## src/rtl/btn_pkg.sv

```systemverilog
// =============================================================================
// Module      : btn_pkg
// Description : Shared channel-state encoding and default debounce constants
//               for button_conditioner.
// Revision    : 1.0 - initial release
// =============================================================================
`default_nettype none

package btn_pkg;

    typedef enum logic [1:0] {
        ST_IDLE         = 2'd0,
        ST_PRESS_WAIT   = 2'd1,
        ST_HELD         = 2'd2,
        ST_RELEASE_WAIT = 2'd3
    } btn_state_t;

    localparam int DB_CYCLES_DEF = 50000;
    localparam int CNT_W_DEF     = 16;

endpackage : btn_pkg

`default_nettype wire

```

## src/rtl/btn_debounce.sv

```systemverilog
// =============================================================================
// Module      : btn_debounce
// Description : One button channel: 2-flop synchroniser, debounce FSM with
//               saturating counter, single-cycle press request.
// Revision    : 1.0 - initial release
// =============================================================================
`default_nettype none

module btn_debounce
    import btn_pkg::*;
#(
    parameter int DB_CYCLES = DB_CYCLES_DEF,
    parameter int CNT_W     = CNT_W_DEF
) (
    input  logic clk,
    input  logic rst_n,
    input  logic raw_in,
    output logic press_req,
    output logic idle
);

    localparam logic [CNT_W-1:0] CNT_MAX = CNT_W'(DB_CYCLES - 1);

    logic             sync_meta;
    logic             sync;
    btn_state_t       state;
    btn_state_t       state_nxt;
    logic [CNT_W-1:0] cnt;
    logic [CNT_W-1:0] cnt_nxt;

    always_ff @(posedge clk or negedge rst_n) begin
        if (!rst_n) begin
            sync_meta <= 1'b0;
            sync      <= 1'b0;
            state     <= ST_IDLE;
            cnt       <= '0;
        end else begin
            sync_meta <= raw_in;
            sync      <= sync_meta;
            state     <= state_nxt;
            cnt       <= cnt_nxt;
        end
    end

    // The press request is decoded from registered state only, so the
    // top-level output flops see no path from the raw pins.
    always_comb begin
        state_nxt = state;
        cnt_nxt   = cnt;
        press_req = 1'b0;
        case (state)
            ST_IDLE: begin
                if (sync) begin
                    state_nxt = ST_PRESS_WAIT;
                    cnt_nxt   = '0;
                end
            end
            ST_PRESS_WAIT: begin
                if (!sync) begin
                    state_nxt = ST_IDLE;
                    cnt_nxt   = '0;
                end else if (cnt == CNT_MAX) begin
                    state_nxt = ST_HELD;
                    cnt_nxt   = '0;
                    press_req = 1'b1;
                end else begin
                    cnt_nxt = cnt + CNT_W'(1);
                end
            end
            ST_HELD: begin
                if (!sync) begin
                    state_nxt = ST_RELEASE_WAIT;
                    cnt_nxt   = '0;
                end
            end
            ST_RELEASE_WAIT: begin
                if (sync) begin
                    state_nxt = ST_HELD;
                    cnt_nxt   = '0;
                end else if (cnt == CNT_MAX) begin
                    state_nxt = ST_IDLE;
                    cnt_nxt   = '0;
                end else begin
                    cnt_nxt = cnt + CNT_W'(1);
                end
            end
            default: begin
                state_nxt = ST_IDLE;
                cnt_nxt   = '0;
            end
        endcase
    end

    assign idle = (state == ST_IDLE);

endmodule : btn_debounce

`default_nettype wire

```

## src/rtl/button_conditioner.sv

```systemverilog
// =============================================================================
// Module      : button_conditioner
// Description : Two debounced push-button channels merged into mutually
//               exclusive single-cycle pulses. Optional press counter is
//               enabled by defining BTN_PRESS_CNT_EN.
// Revision    : 1.0 - initial release
// =============================================================================
`default_nettype none

module button_conditioner
    import btn_pkg::*;
#(
    parameter int DB_CYCLES = DB_CYCLES_DEF,
    parameter int CNT_W     = CNT_W_DEF
) (
    input  logic       clk,
    input  logic       reset_n_in,
    input  logic       b0_raw_in,
    input  logic       b1_raw_in,
    output logic       b0_out,
    output logic       b1_out,
    output logic       busy_out
`ifdef BTN_PRESS_CNT_EN
    ,
    output logic [7:0] press_cnt_out
`endif
);

    logic req0;
    logic req1;
    logic idle0;
    logic idle1;
    logic pending;
    logic pending_nxt;
    logic b1_want;

    btn_debounce #(
        .DB_CYCLES (DB_CYCLES),
        .CNT_W     (CNT_W)
    ) u_ch0 (
        .clk       (clk),
        .rst_n     (reset_n_in),
        .raw_in    (b0_raw_in),
        .press_req (req0),
        .idle      (idle0)
    );

    btn_debounce #(
        .DB_CYCLES (DB_CYCLES),
        .CNT_W     (CNT_W)
    ) u_ch1 (
        .clk       (clk),
        .rst_n     (reset_n_in),
        .raw_in    (b1_raw_in),
        .press_req (req1),
        .idle      (idle1)
    );

    // b0 always wins the slot; a competing or already-pending b1 is held
    // back one cycle, and a second b1 request folds into the pending one.
    assign b1_want     = req1 | pending;
    assign pending_nxt = req0 & b1_want;

    always_ff @(posedge clk or negedge reset_n_in) begin
        if (!reset_n_in) begin
            b0_out   <= 1'b0;
            b1_out   <= 1'b0;
            pending  <= 1'b0;
            busy_out <= 1'b0;
        end else begin
            b0_out   <= req0;
            b1_out   <= b1_want & ~req0;
            pending  <= pending_nxt;
            busy_out <= ~idle0 | ~idle1 | pending_nxt;
        end
    end

`ifdef BTN_PRESS_CNT_EN
    always_ff @(posedge clk or negedge reset_n_in) begin
        if (!reset_n_in) begin
            press_cnt_out <= 8'd0;
        end else if (b0_out | b1_out) begin
            press_cnt_out <= press_cnt_out + 8'd1;
        end
    end
`endif

endmodule : button_conditioner

`default_nettype wire

```

## config.mk

```make
export PLATFORM = ihp-sg13g2
export DESIGN_NAME = button_conditioner
export DESIGN_NICKNAME = d
export VERILOG_FILES = /design/src/rtl/btn_pkg.sv /design/src/rtl/btn_debounce.sv /design/src/rtl/button_conditioner.sv
export SDC_FILE = /design/constraint.sdc
export NUM_CORES = 1
export LEC_CHECK = 0
export BUFFER_PORTS_ARGS = -buffer_cell sg13g2_buf_2
export CAP_MARGIN = 20
export CORE_AREA = 20 20 152 90
export CTS_CLUSTER_DIAMETER = 30
export DETAILED_ROUTE_END_ITERATION = 12
export DIE_AREA = 0 0 172 110
export PLACE_DENSITY_LB_ADDON = 0.12
export SLEW_MARGIN = 10
export SYNTH_ARGS = -nofsm -noshare
export SYNTH_HDL_FRONTEND = slang
export SYNTH_SLANG_ARGS = --single-unit
```

## constraint.sdc

```tcl
create_clock -name clk -period 1.25 [get_ports clk]
set_input_delay 0.0625 -clock clk [delete_from_list [all_inputs] [get_ports clk]]
set_output_delay 0.0625 -clock clk [all_outputs]
set_load 0.01 [all_outputs]
```

## ihp-sg13g2_excerpts/config.mk

```make
# Some lines of ihp-sg13g2/config.mk
# The design's config.mk overrides what is set with ?=.
export DONT_USE_CELLS += \
sg13g2_lgcp_1 \
sg13g2_sighold \
sg13g2_slgcp_1 \
sg13g2_dfrbp_2
export IO_PLACER_V ?= Metal2
export IO_PLACER_H ?= Metal3
export MIN_ROUTING_LAYER    ?= Metal2
export MAX_ROUTING_LAYER    ?= Metal5
```

## ihp-sg13g2_excerpts/tech.lef

```lef
# Some lines of ihp-sg13g2/lef/sg13g2_tech.lef
LAYER Metal2
  TYPE ROUTING ;
  DIRECTION VERTICAL ;
  PITCH 0.48 ;
  WIDTH 0.20 ;
END Metal2
LAYER Metal3
  TYPE ROUTING ;
  DIRECTION HORIZONTAL ;
  PITCH 0.42 ;
  WIDTH 0.20 ;
END Metal3
LAYER Metal4
  TYPE ROUTING ;
  DIRECTION VERTICAL ;
  PITCH 0.48 ;
  WIDTH 0.20 ;
END Metal4
LAYER Metal5
  TYPE ROUTING ;
  DIRECTION HORIZONTAL ;
  PITCH 0.42 ;
  WIDTH 0.20 ;
END Metal5
# Some lines of ihp-sg13g2/lef/sg13g2_stdcell.lef
SITE CoreSite
  CLASS CORE ;
  SIZE 0.48 BY 3.78 ;
END CoreSite
```

## ihp-sg13g2_excerpts/setRC.tcl

```tcl
# Some lines of ihp-sg13g2/setRC.tcl
# Resistance in kohm and capacitance in pF, per um of wire. Final timing uses extracted values instead.
set_layer_rc -layer Metal2 -resistance 2.53519E-03 -capacitance 1.69121E-04
set_layer_rc -layer Metal3 -resistance 1.54329E-03 -capacitance 1.82832E-04
set_layer_rc -layer Metal4 -resistance 6.31424E-04 -capacitance 1.66454E-04
set_layer_rc -layer Metal5 -resistance 6.84051E-04 -capacitance 8.57431E-05
set_wire_rc -signal -resistance 2.07259E-03 -capacitance 1.73072E-04
set_wire_rc -clock -resistance 2.48603E-03 -capacitance 1.44812E-04
```

## ihp-sg13g2_excerpts/cells.lib

```liberty
/* Parts of the Liberty data used for synthesis and timing (excerpt, values as in the source). It
   holds, for a selection of cell families, the type with the most instances after synthesis. It
   also covers part of the worst setup path after synthesis. Some of that path's arcs have their
   delay table, with only the index points near the path's slews and loads. Of an arc's conditions,
   only those that set its delay on the path are kept. Further tables are examples, with their first
   few index points only. Other cells, attributes and tables are omitted. */
/* ihp-sg13g2/lib/sg13g2_stdcell_typ_1p20V_25C.lib */
library (sg13g2_stdcell_typ_1p20V_25C) {
  delay_model : table_lookup;
  capacitive_load_unit (1,pf);
  leakage_power_unit : "1pW";
  time_unit : "1ns";
  voltage_unit : "1V";
  nom_temperature : 25;
  nom_voltage : 1.2;
  operating_conditions (sg13g2_stdcell_typ_1p20V_25C) {
    process : 1;
    temperature : 25;
    voltage : 1.2;
  }
  lu_table_template (TIMING_DELAY_7x7ds1) {
    variable_1 : input_net_transition;
    variable_2 : total_output_net_capacitance;
  }
  power_lut_template (passive_POWER_7x1ds1) {
    variable_1 : input_transition_time;
  }
  cell (sg13g2_dfrbpq_1) {
    area : 48.9888;
    cell_leakage_power : 510.516;
    pin (Q) {
      direction : "output";
      function : "IQ";
      max_capacitance : 0.3;
      timing () {
        related_pin : "CLK";
        timing_sense : non_unate;
        timing_type : rising_edge;
        cell_rise (TIMING_DELAY_7x7ds1) {
          index_1 ("0.0186, 0.0966");
          index_2 ("0.001, 0.0234, 0.039");
          values ( \
            "0.156312, 0.221556, 0.264872", \
            "0.193883, 0.259702, 0.303134" \
          );
        }
      }
    }
    pin (CLK) {
      direction : "input";
      capacitance : 0.00276968;
      internal_power () {
        rise_power (passive_POWER_7x1ds1) {
          index_1 ("0.0186, 0.0966");
          values ( \
            "0.0110468, 0.0106605" \
          );
        }
      }
    }
    pin (D) {
      direction : "input";
      capacitance : 0.00141962;
    }
    pin (RESET_B) {
      direction : "input";
      capacitance : 0.00508666;
    }
    ff (IQ,IQN) {
      clear : "RESET_B'";
      clocked_on : "CLK";
      next_state : "D";
    }
  }
  cell (sg13g2_nand2_1) {
    area : 7.2576;
    cell_leakage_power : 81.2456;
    pin (Y) {
      direction : "output";
      function : "!(A*B)";
      max_capacitance : 0.3;
    }
    pin (A) {
      direction : "input";
      capacitance : 0.00288593;
    }
    pin (B) {
      direction : "input";
      capacitance : 0.00297812;
    }
  }
  cell (sg13g2_nand4_1) {
    area : 10.8864;
    pin (Y) {
      direction : "output";
      function : "!(A*B*C*D)";
      max_capacitance : 0.3;
      timing () {
        related_pin : "D";
        timing_sense : negative_unate;
        timing_type : combinational;
        cell_fall (TIMING_DELAY_7x7ds1) {
          index_1 ("0.174, 0.3294");
          index_2 ("0.001, 0.0234, 0.039");
          values ( \
            "0.1265, 0.313436, 0.436884", \
            "0.15249, 0.354015, 0.480567" \
          );
        }
      }
    }
    pin (A) {
      direction : "input";
      capacitance : 0.00287103;
    }
    pin (B) {
      direction : "input";
      capacitance : 0.00301034;
    }
    pin (C) {
      direction : "input";
      capacitance : 0.00302907;
    }
    pin (D) {
      direction : "input";
      capacitance : 0.00299934;
    }
  }
  cell (sg13g2_nor2_1) {
    area : 7.2576;
    cell_leakage_power : 82.9235;
    pin (Y) {
      direction : "output";
      function : "!(A+B)";
      max_capacitance : 0.3;
    }
    pin (A) {
      direction : "input";
      capacitance : 0.00304068;
    }
    pin (B) {
      direction : "input";
      capacitance : 0.00291906;
    }
  }
  cell (sg13g2_nor4_2) {
    area : 21.7728;
    pin (Y) {
      direction : "output";
      function : "!(A+B+C+D)";
      max_capacitance : 0.6;
      timing () {
        related_pin : "A";
        timing_sense : negative_unate;
        timing_type : combinational;
        cell_rise (TIMING_DELAY_7x7ds1) {
          index_1 ("0.0966, 0.174");
          index_2 ("0.001, 0.0468");
          values ( \
            "0.13666, 0.41212", \
            "0.153314, 0.431654" \
          );
        }
      }
    }
    pin (A) {
      direction : "input";
      capacitance : 0.00575888;
    }
    pin (B) {
      direction : "input";
      capacitance : 0.00571716;
    }
    pin (C) {
      direction : "input";
      capacitance : 0.00567206;
    }
    pin (D) {
      direction : "input";
      capacitance : 0.00553397;
    }
  }
  cell (sg13g2_xor2_1) {
    area : 14.5152;
    cell_leakage_power : 184.817;
    pin (X) {
      direction : "output";
      function : "(A^B)";
      max_capacitance : 0.3;
      timing () {
        related_pin : "B";
        timing_sense : positive_unate;
        timing_type : combinational;
        when : "!A";
        cell_fall (TIMING_DELAY_7x7ds1) {
          index_1 ("0.0186, 0.0966, 0.174");
          index_2 ("0.001, 0.0234");
          values ( \
            "0.0809645, 0.141876", \
            "0.112178, 0.174534", \
            "0.133433, 0.197358" \
          );
        }
      }
    }
    pin (A) {
      direction : "input";
      capacitance : 0.00574527;
    }
    pin (B) {
      direction : "input";
      capacitance : 0.00513561;
    }
  }
}
```

# --- Word-level counts from Yosys, hierarchy flattened ---
# Cells that the tools add are included.
totals:
  in_bits: 4
  out_inout_bits: 3
  regBits: 44
classes:
  bitwise_logic: 8
  n_eq_ne: 16
  muxes: 32
  reduce_logical: 6
  addsub: 2
ops:
  columns: ["cell", "n"]
  rows:
  - ["$mux 16", 10]
  - ["$pmux 16 s4", 2]
  - ["$add 16x1->16 const B", 2]
  - ["$eq 16x16->1 const B", 2]
  - ["$mux 2", 12]
  - ["$pmux 2 s4", 2]
  - ["$eq 2x2->1 const B", 4]
  - ["$reduce_and 4->1", 2]
  - ["$mux 1", 6]
  - ["$ne 3x1->1 const B", 2]
  - ["$ne 3x3->1 const B", 2]
  - ["$eq 2x1->1 const B", 2]
  - ["$logic_not 2->1", 2]
  - ["$ne 2x1->1 const B", 2]
  - ["$ne 2x2->1 const B", 2]
  - ["$reduce_and 2->1", 2]
  - ["$not 1->1", 3]
  - ["$or 1x1->1", 3]
  - ["$and 1x1->1", 2]

# --- Depth between registers and ports, before layout ---
logic_depth:
  word_depth: 7
  mapped_depth: 6

# --- By module ---
# A second synthesis with hierarchy kept.
unflattened:
  cells_unflattened: 253
  hier_area_um2: 4192.6
modules_own_cells:
  columns: ["mod", "area_each_um2", "cells_per_inst", "instances"]
  rows:
  - ["btn_debounce", 1979.3, 122, 2]
  - ["button_conditioner", 234.1, 9, 1]

# --- Worst setup path before layout ---
# Ideal clock, no wire load.
synth_timing:
  path_type: "register to register"
  startpoint: "register u_ch0.cnt[0]"
  endpoint: "register u_ch0.cnt[13]"
  stages_incl_launch_ff: 6
  setup_ns: 0.120
  synth_period_minus_slack_ns: 1.080
  arrival_time_ns: 0.960
  path_slack_ns: 0.170
  cell_sequence: "dfrbpq_1 nand3_1 nor4_2 nand4_1 xor2_1 nor2_2"
synth_between:
  elab_chain_cells: 4
  elab_cells_between_ends: 6
  cone_classes: "1 x add/sub; 1 x eq/ne; 4 x mux"
synth_lines:
  columns: ["item", "line_no", "source"]
  rows:
  - ["start: declaration", "btn_debounce.sv:28", "logic [CNT_W-1:0] cnt;"]
  - ["start signal: assignment", "btn_debounce.sv:41", "cnt <= cnt_nxt;"]
  - ["$add 16x1->16 or $eq 16x16->1 (tied branches)", null, null]
  - ["$mux 16 *", "btn_debounce.sv:62, btn_debounce.sv:80", null]
  - ["$mux 16, on equally long branches", "btn_debounce.sv:77, btn_debounce.sv:59", null]
  - ["$pmux 16 s4 *", "btn_debounce.sv:51", "case (state)"]
# Mark *: on every way between the ends. The rest lies on a longest branch, timed or not.
# A chain may end at the register's enable or synchronous reset.

# --- Worst setup path in the final report ---
layout_timing:
  startpoint: "register u_ch0.cnt[2]"
  endpoint: "register u_ch0.cnt[13]"
# The elaborated chain is that of the path after synthesis.

# --- Cells and area after synthesis, for the excerpt's cell types ---
synth_cell_usage:
  columns: ["lib_cell", "n", "total_area_um2"]
  rows:
  - ["dfrbpq_1", 44, 2155.5]
  - ["nor2_1", 28, 203.2]
  - ["xor2_1", 21, 304.8]
  - ["nand2_1", 15, 108.9]
  - ["nand4_1", 12, 130.6]
  - ["nor4_2", 1, 21.8]
  - ["types not in the excerpt (24)", 91, 923.5]
  - ["all cells", 212, 3848.3]

# --- Worst setup path after synthesis, arc by arc ---
# Ideal clock, no wire load.
synth_launch:
  path_type: "register to register"
  launch_clk_at_ns: 0.0000
synth_arcs:
  columns: ["lib_cell", "pins", "edge_in_out", "in_slew_ns", "fanout", "load_cap_pF", "cell_delay_ns", "out_arrival_ns"]
  rows:
  - ["dfrbpq_1", "CLK to Q", "rise to rise", 0.0000, 5, 0.0148, 0.1876, 0.1876]
  - ["nand3_1", "B to Y", "rise to fall", 0.0703, 3, 0.0144, 0.1547, 0.3423]
  - ["nor4_2", "A to Y", "fall to rise", 0.1437, 7, 0.0212, 0.2691, 0.6114]
  - ["nand4_1", "D to Y", "rise to fall", 0.2390, 1, 0.0050, 0.1723, 0.7837]
  - ["xor2_1", "B to X", "fall to fall", 0.1171, 1, 0.0055, 0.1303, 0.9140]
  - ["nor2_2", "B to Y", "fall to rise", 0.0686, 1, 0.0014, 0.0456, 0.9596]
synth_capture:
  arrival_time_ns: 0.9596
  required_ns: 1.1297
  path_slack_ns: 0.1701

==> results_dict.tcl <==
set metrics [dict create \
    status "finished, final reports clean" \
    switching_share_pct 14.6 \
    pwr-share-seq_pct 73.9 \
    start_kind "flop" \
    crit_type "flop to flop" \
    hpwl_um 4010 \
    syn_area_sq_um 3850 \
    reg2reg_depth 7 \
    grtUsageTotal_pct 4.23 \
    dieArea_sq_um 18900 \
    drv_cap 0 \
    drc 0 \
    syn_nets 216 \
    drt-initial-drc-count 69 \
    slowest_stage "dfrbpq_1" \
    pwr-share-comb_pct 3.6 \
    yosysSeqAreaShare_pct 56.0 \
    wirelength_um 5490 \
    path_max_fanout 7 \
    p_int_mw 2.22 \
    postRouteAntennaNets 0 \
    path_cells "nand3_1, buf_4, nor4_2, buf_1, nand4_1, xor2_1, nor2_2" \
    p_leak_nw 278 \
    slew_headroom_pct 91.0 \
    grt_pass1_wl_um 9130 \
    rsz0062_at_grt "no" \
    multi_input_area_sq_um 1640 \
    setup_tns_ps 0 \
    syn_area_per_cell_sq_um 18.2 \
    post_drt_wl_per_cell_um 21.5 \
    drv_slew 0 \
    overflow 0 \
    end_kind "flop" \
    critPathRequiredTime_ps 1360 \
    fp.dieW_um 172 \
    fillerInstances 484 \
    cts_htree_levels 3 \
    yosysTopAreaCellShare_pct 56.0 \
    grt_pass1_vias 1613 \
    yosysWarnings 1 \
    clk_pin_slew_ps 50 \
    start_util_pct 45.5 \
    synth.area.top_cells "dfrbpq_1 (56%), xor2_1 (7.9%), nor2_1 (5.3%)" \
    cts_made_buffers 9 \
    cts_sinks 44 \
    setup_viol 0 \
    ys.flop_type "dfrbpq_1" \
    arrival_ps 1280 \
    core_area_sq_um 8450 \
    drtPass1Iterations 4 \
    routed_via_density 6.12 \
    dp_slack_ps 63.9 \
    drive_gt1_share_pct 11.4 \
    post-route-period-util_pct 94.0 \
    synth-seq-cells 44 \
    grt_max_degree 9 \
    clockBufferDepth 2 \
    clock_latency_ps 230 \
    rows 17 \
    die_h_um 110 \
    finalNetCount 257 \
    antenna_found_initial 0 \
    io_buffer_count 6 \
    fin_crit_ps 1180 \
    worst_pin_slew_ps 226 \
    clkPwrFrac_pct 22.5 \
    area_growth_pct 11.2 \
    finalHoldViolations 0 \
    ys_types 30 \
    power.switching_mw 0.380 \
    drv_fanout 0 \
    diodes 0 \
    vias 1560 \
    vdd_ir_drop_max_mv 3.15 \
    seqCellArea_sq_um 2160 \
    synth_top_cell_by_area "dfrbpq_1" \
    finClkSkew_ps 6.47 \
    nWellTaps 0 \
    synthCells 212 \
    io_pins 7 \
    hold_class "primary input to async pin" \
    fin_ws_ps 74.9 \
    max_stage_delay_ps 220 \
    cts_root_buf "buf_4" \
    fmax_mhz 851 \
    gp_congestion 0.453 \
    power_density_nw_per_um2 608 \
    cts_tree "done" \
]
## routing by layer
layer	up-vias	track usage [%]	wire, um
Metal4	0	0	30
Metal3	6	7.17	2440
Metal1	856	-	-
Metal5	-	0	0
Metal2	698	10.0	3020
## state kept, by name, indices dropped and copies added (netlist names), 2 cells and up
signal       count
u_ch1.cnt       16
u_ch0.cnt       16
u_ch0.state      2
u_ch1.state      2
## cell type report
cell class | count | share of cell area, %
Sequential cell | 44 | 50.4
Multi-Input combinational cell | 158 | 38.4
Timing Repair Buffer | 33 | 6.79
Clock buffer | 9 | 3.05
Inverter | 7 | 0.891
Clock inverter | 4 | 0.509
## layout by cell type (no fill, tap or decap), types with 3 or more instances in the layout
master / n
dfrbpq_1: 44
and3_1: 4
a21oi_1: 6
o21ai_1: 14
nor2b_1: 3
buf_1: 19
nand4_1: 12
xnor2_1: 3
buf_2: 10
nor2_1: 27
inv_1: 11
xor2_1: 21
and2_1: 9
nand3_1: 14
a21o_1: 7
nor3_1: 3
buf_4: 11
nand2_1: 15
## synthesized netlist by cell type, types with 3 or more instances
cell      instances
nand3_1          14
dfrbpq_1         44
and3_1            4
inv_1             7
a21o_1            7
o21ai_1          14
xnor2_1           3
nor2b_1           3
nor3_1            4
nand2_1          15
nor2_1           28
a21oi_1           6
nand4_1          12
and2_1            9
xor2_1           21
## power groups by stage
stage                     clock [mW]  combinational [mW]  sequential [mW]
after floorplan                    0              0.0411             1.95
after global placement             0              0.0890             1.95
after detailed placement           0              0.0901             1.95
after CTS                      0.608              0.0941             1.92
after global routing           0.663               0.104             1.92
final                          0.585              0.0930             1.92
## path summary, 6_finish.rpt
kind                                  from            end  slack (ps)
max                           u_ch0.cnt[2]  u_ch0.cnt[13]          70
min                             reset_n_in  u_ch0.cnt[15]          50
max reg2reg                   u_ch0.cnt[2]  u_ch0.cnt[13]          70
min reg2reg                u_ch0.sync_meta     u_ch0.sync         200
max in group asynchronous       reset_n_in   u_ch1.cnt[4]         800
min in group clk           u_ch0.sync_meta     u_ch0.sync         200
## kinds of logic (layout without fill, tap and decap cells)
kind of cell | count (synthesis) | after routing | share of synthesized area, %
AOI/OAI and AO/OA | 30 | 30 | 7.97
xor gates and xnor gates | 24 | 24 | 9.05
buffers and inverters | 10 | 53 | 1.60
DFF | 44 | 44 | 56.0
muxes | 2 | 2 | 0.943
and+or+nand+nor | 102 | 102 | 24.4
## metrics by stage
step                instances  instance area (sq um)  hold slack [ps]  utilization [%]  total power [mW]
finish                    255                   4280             46.4             50.6              2.60
detailed placement        238                   4050              154             48.0              2.04
global route              255                   4280             33.1             50.6              2.69
CTS                       253                   4240             39.1             50.2              2.62
floorplan                 212                   3850             94.7                -              1.99
global placement          238                   4050              154             48.0              2.03
## worst max-delay path: cells and delay by family (launching register included)
family | cells | cell delay [ps]
simple gates | 4 | 430
buf+inv | 2 | 270
flops | 1 | 220
xor+xnor | 1 | 130
## what timing repair did
item                       in CTS  in global routing
resized for setup               0                  2
hold buffers                    2                  0
setup buffers                   0                  2
setup endpoints to repair       0                 12
hold endpoints to repair        2                  0
Note: power is estimated with default switching activity, not from simulation.
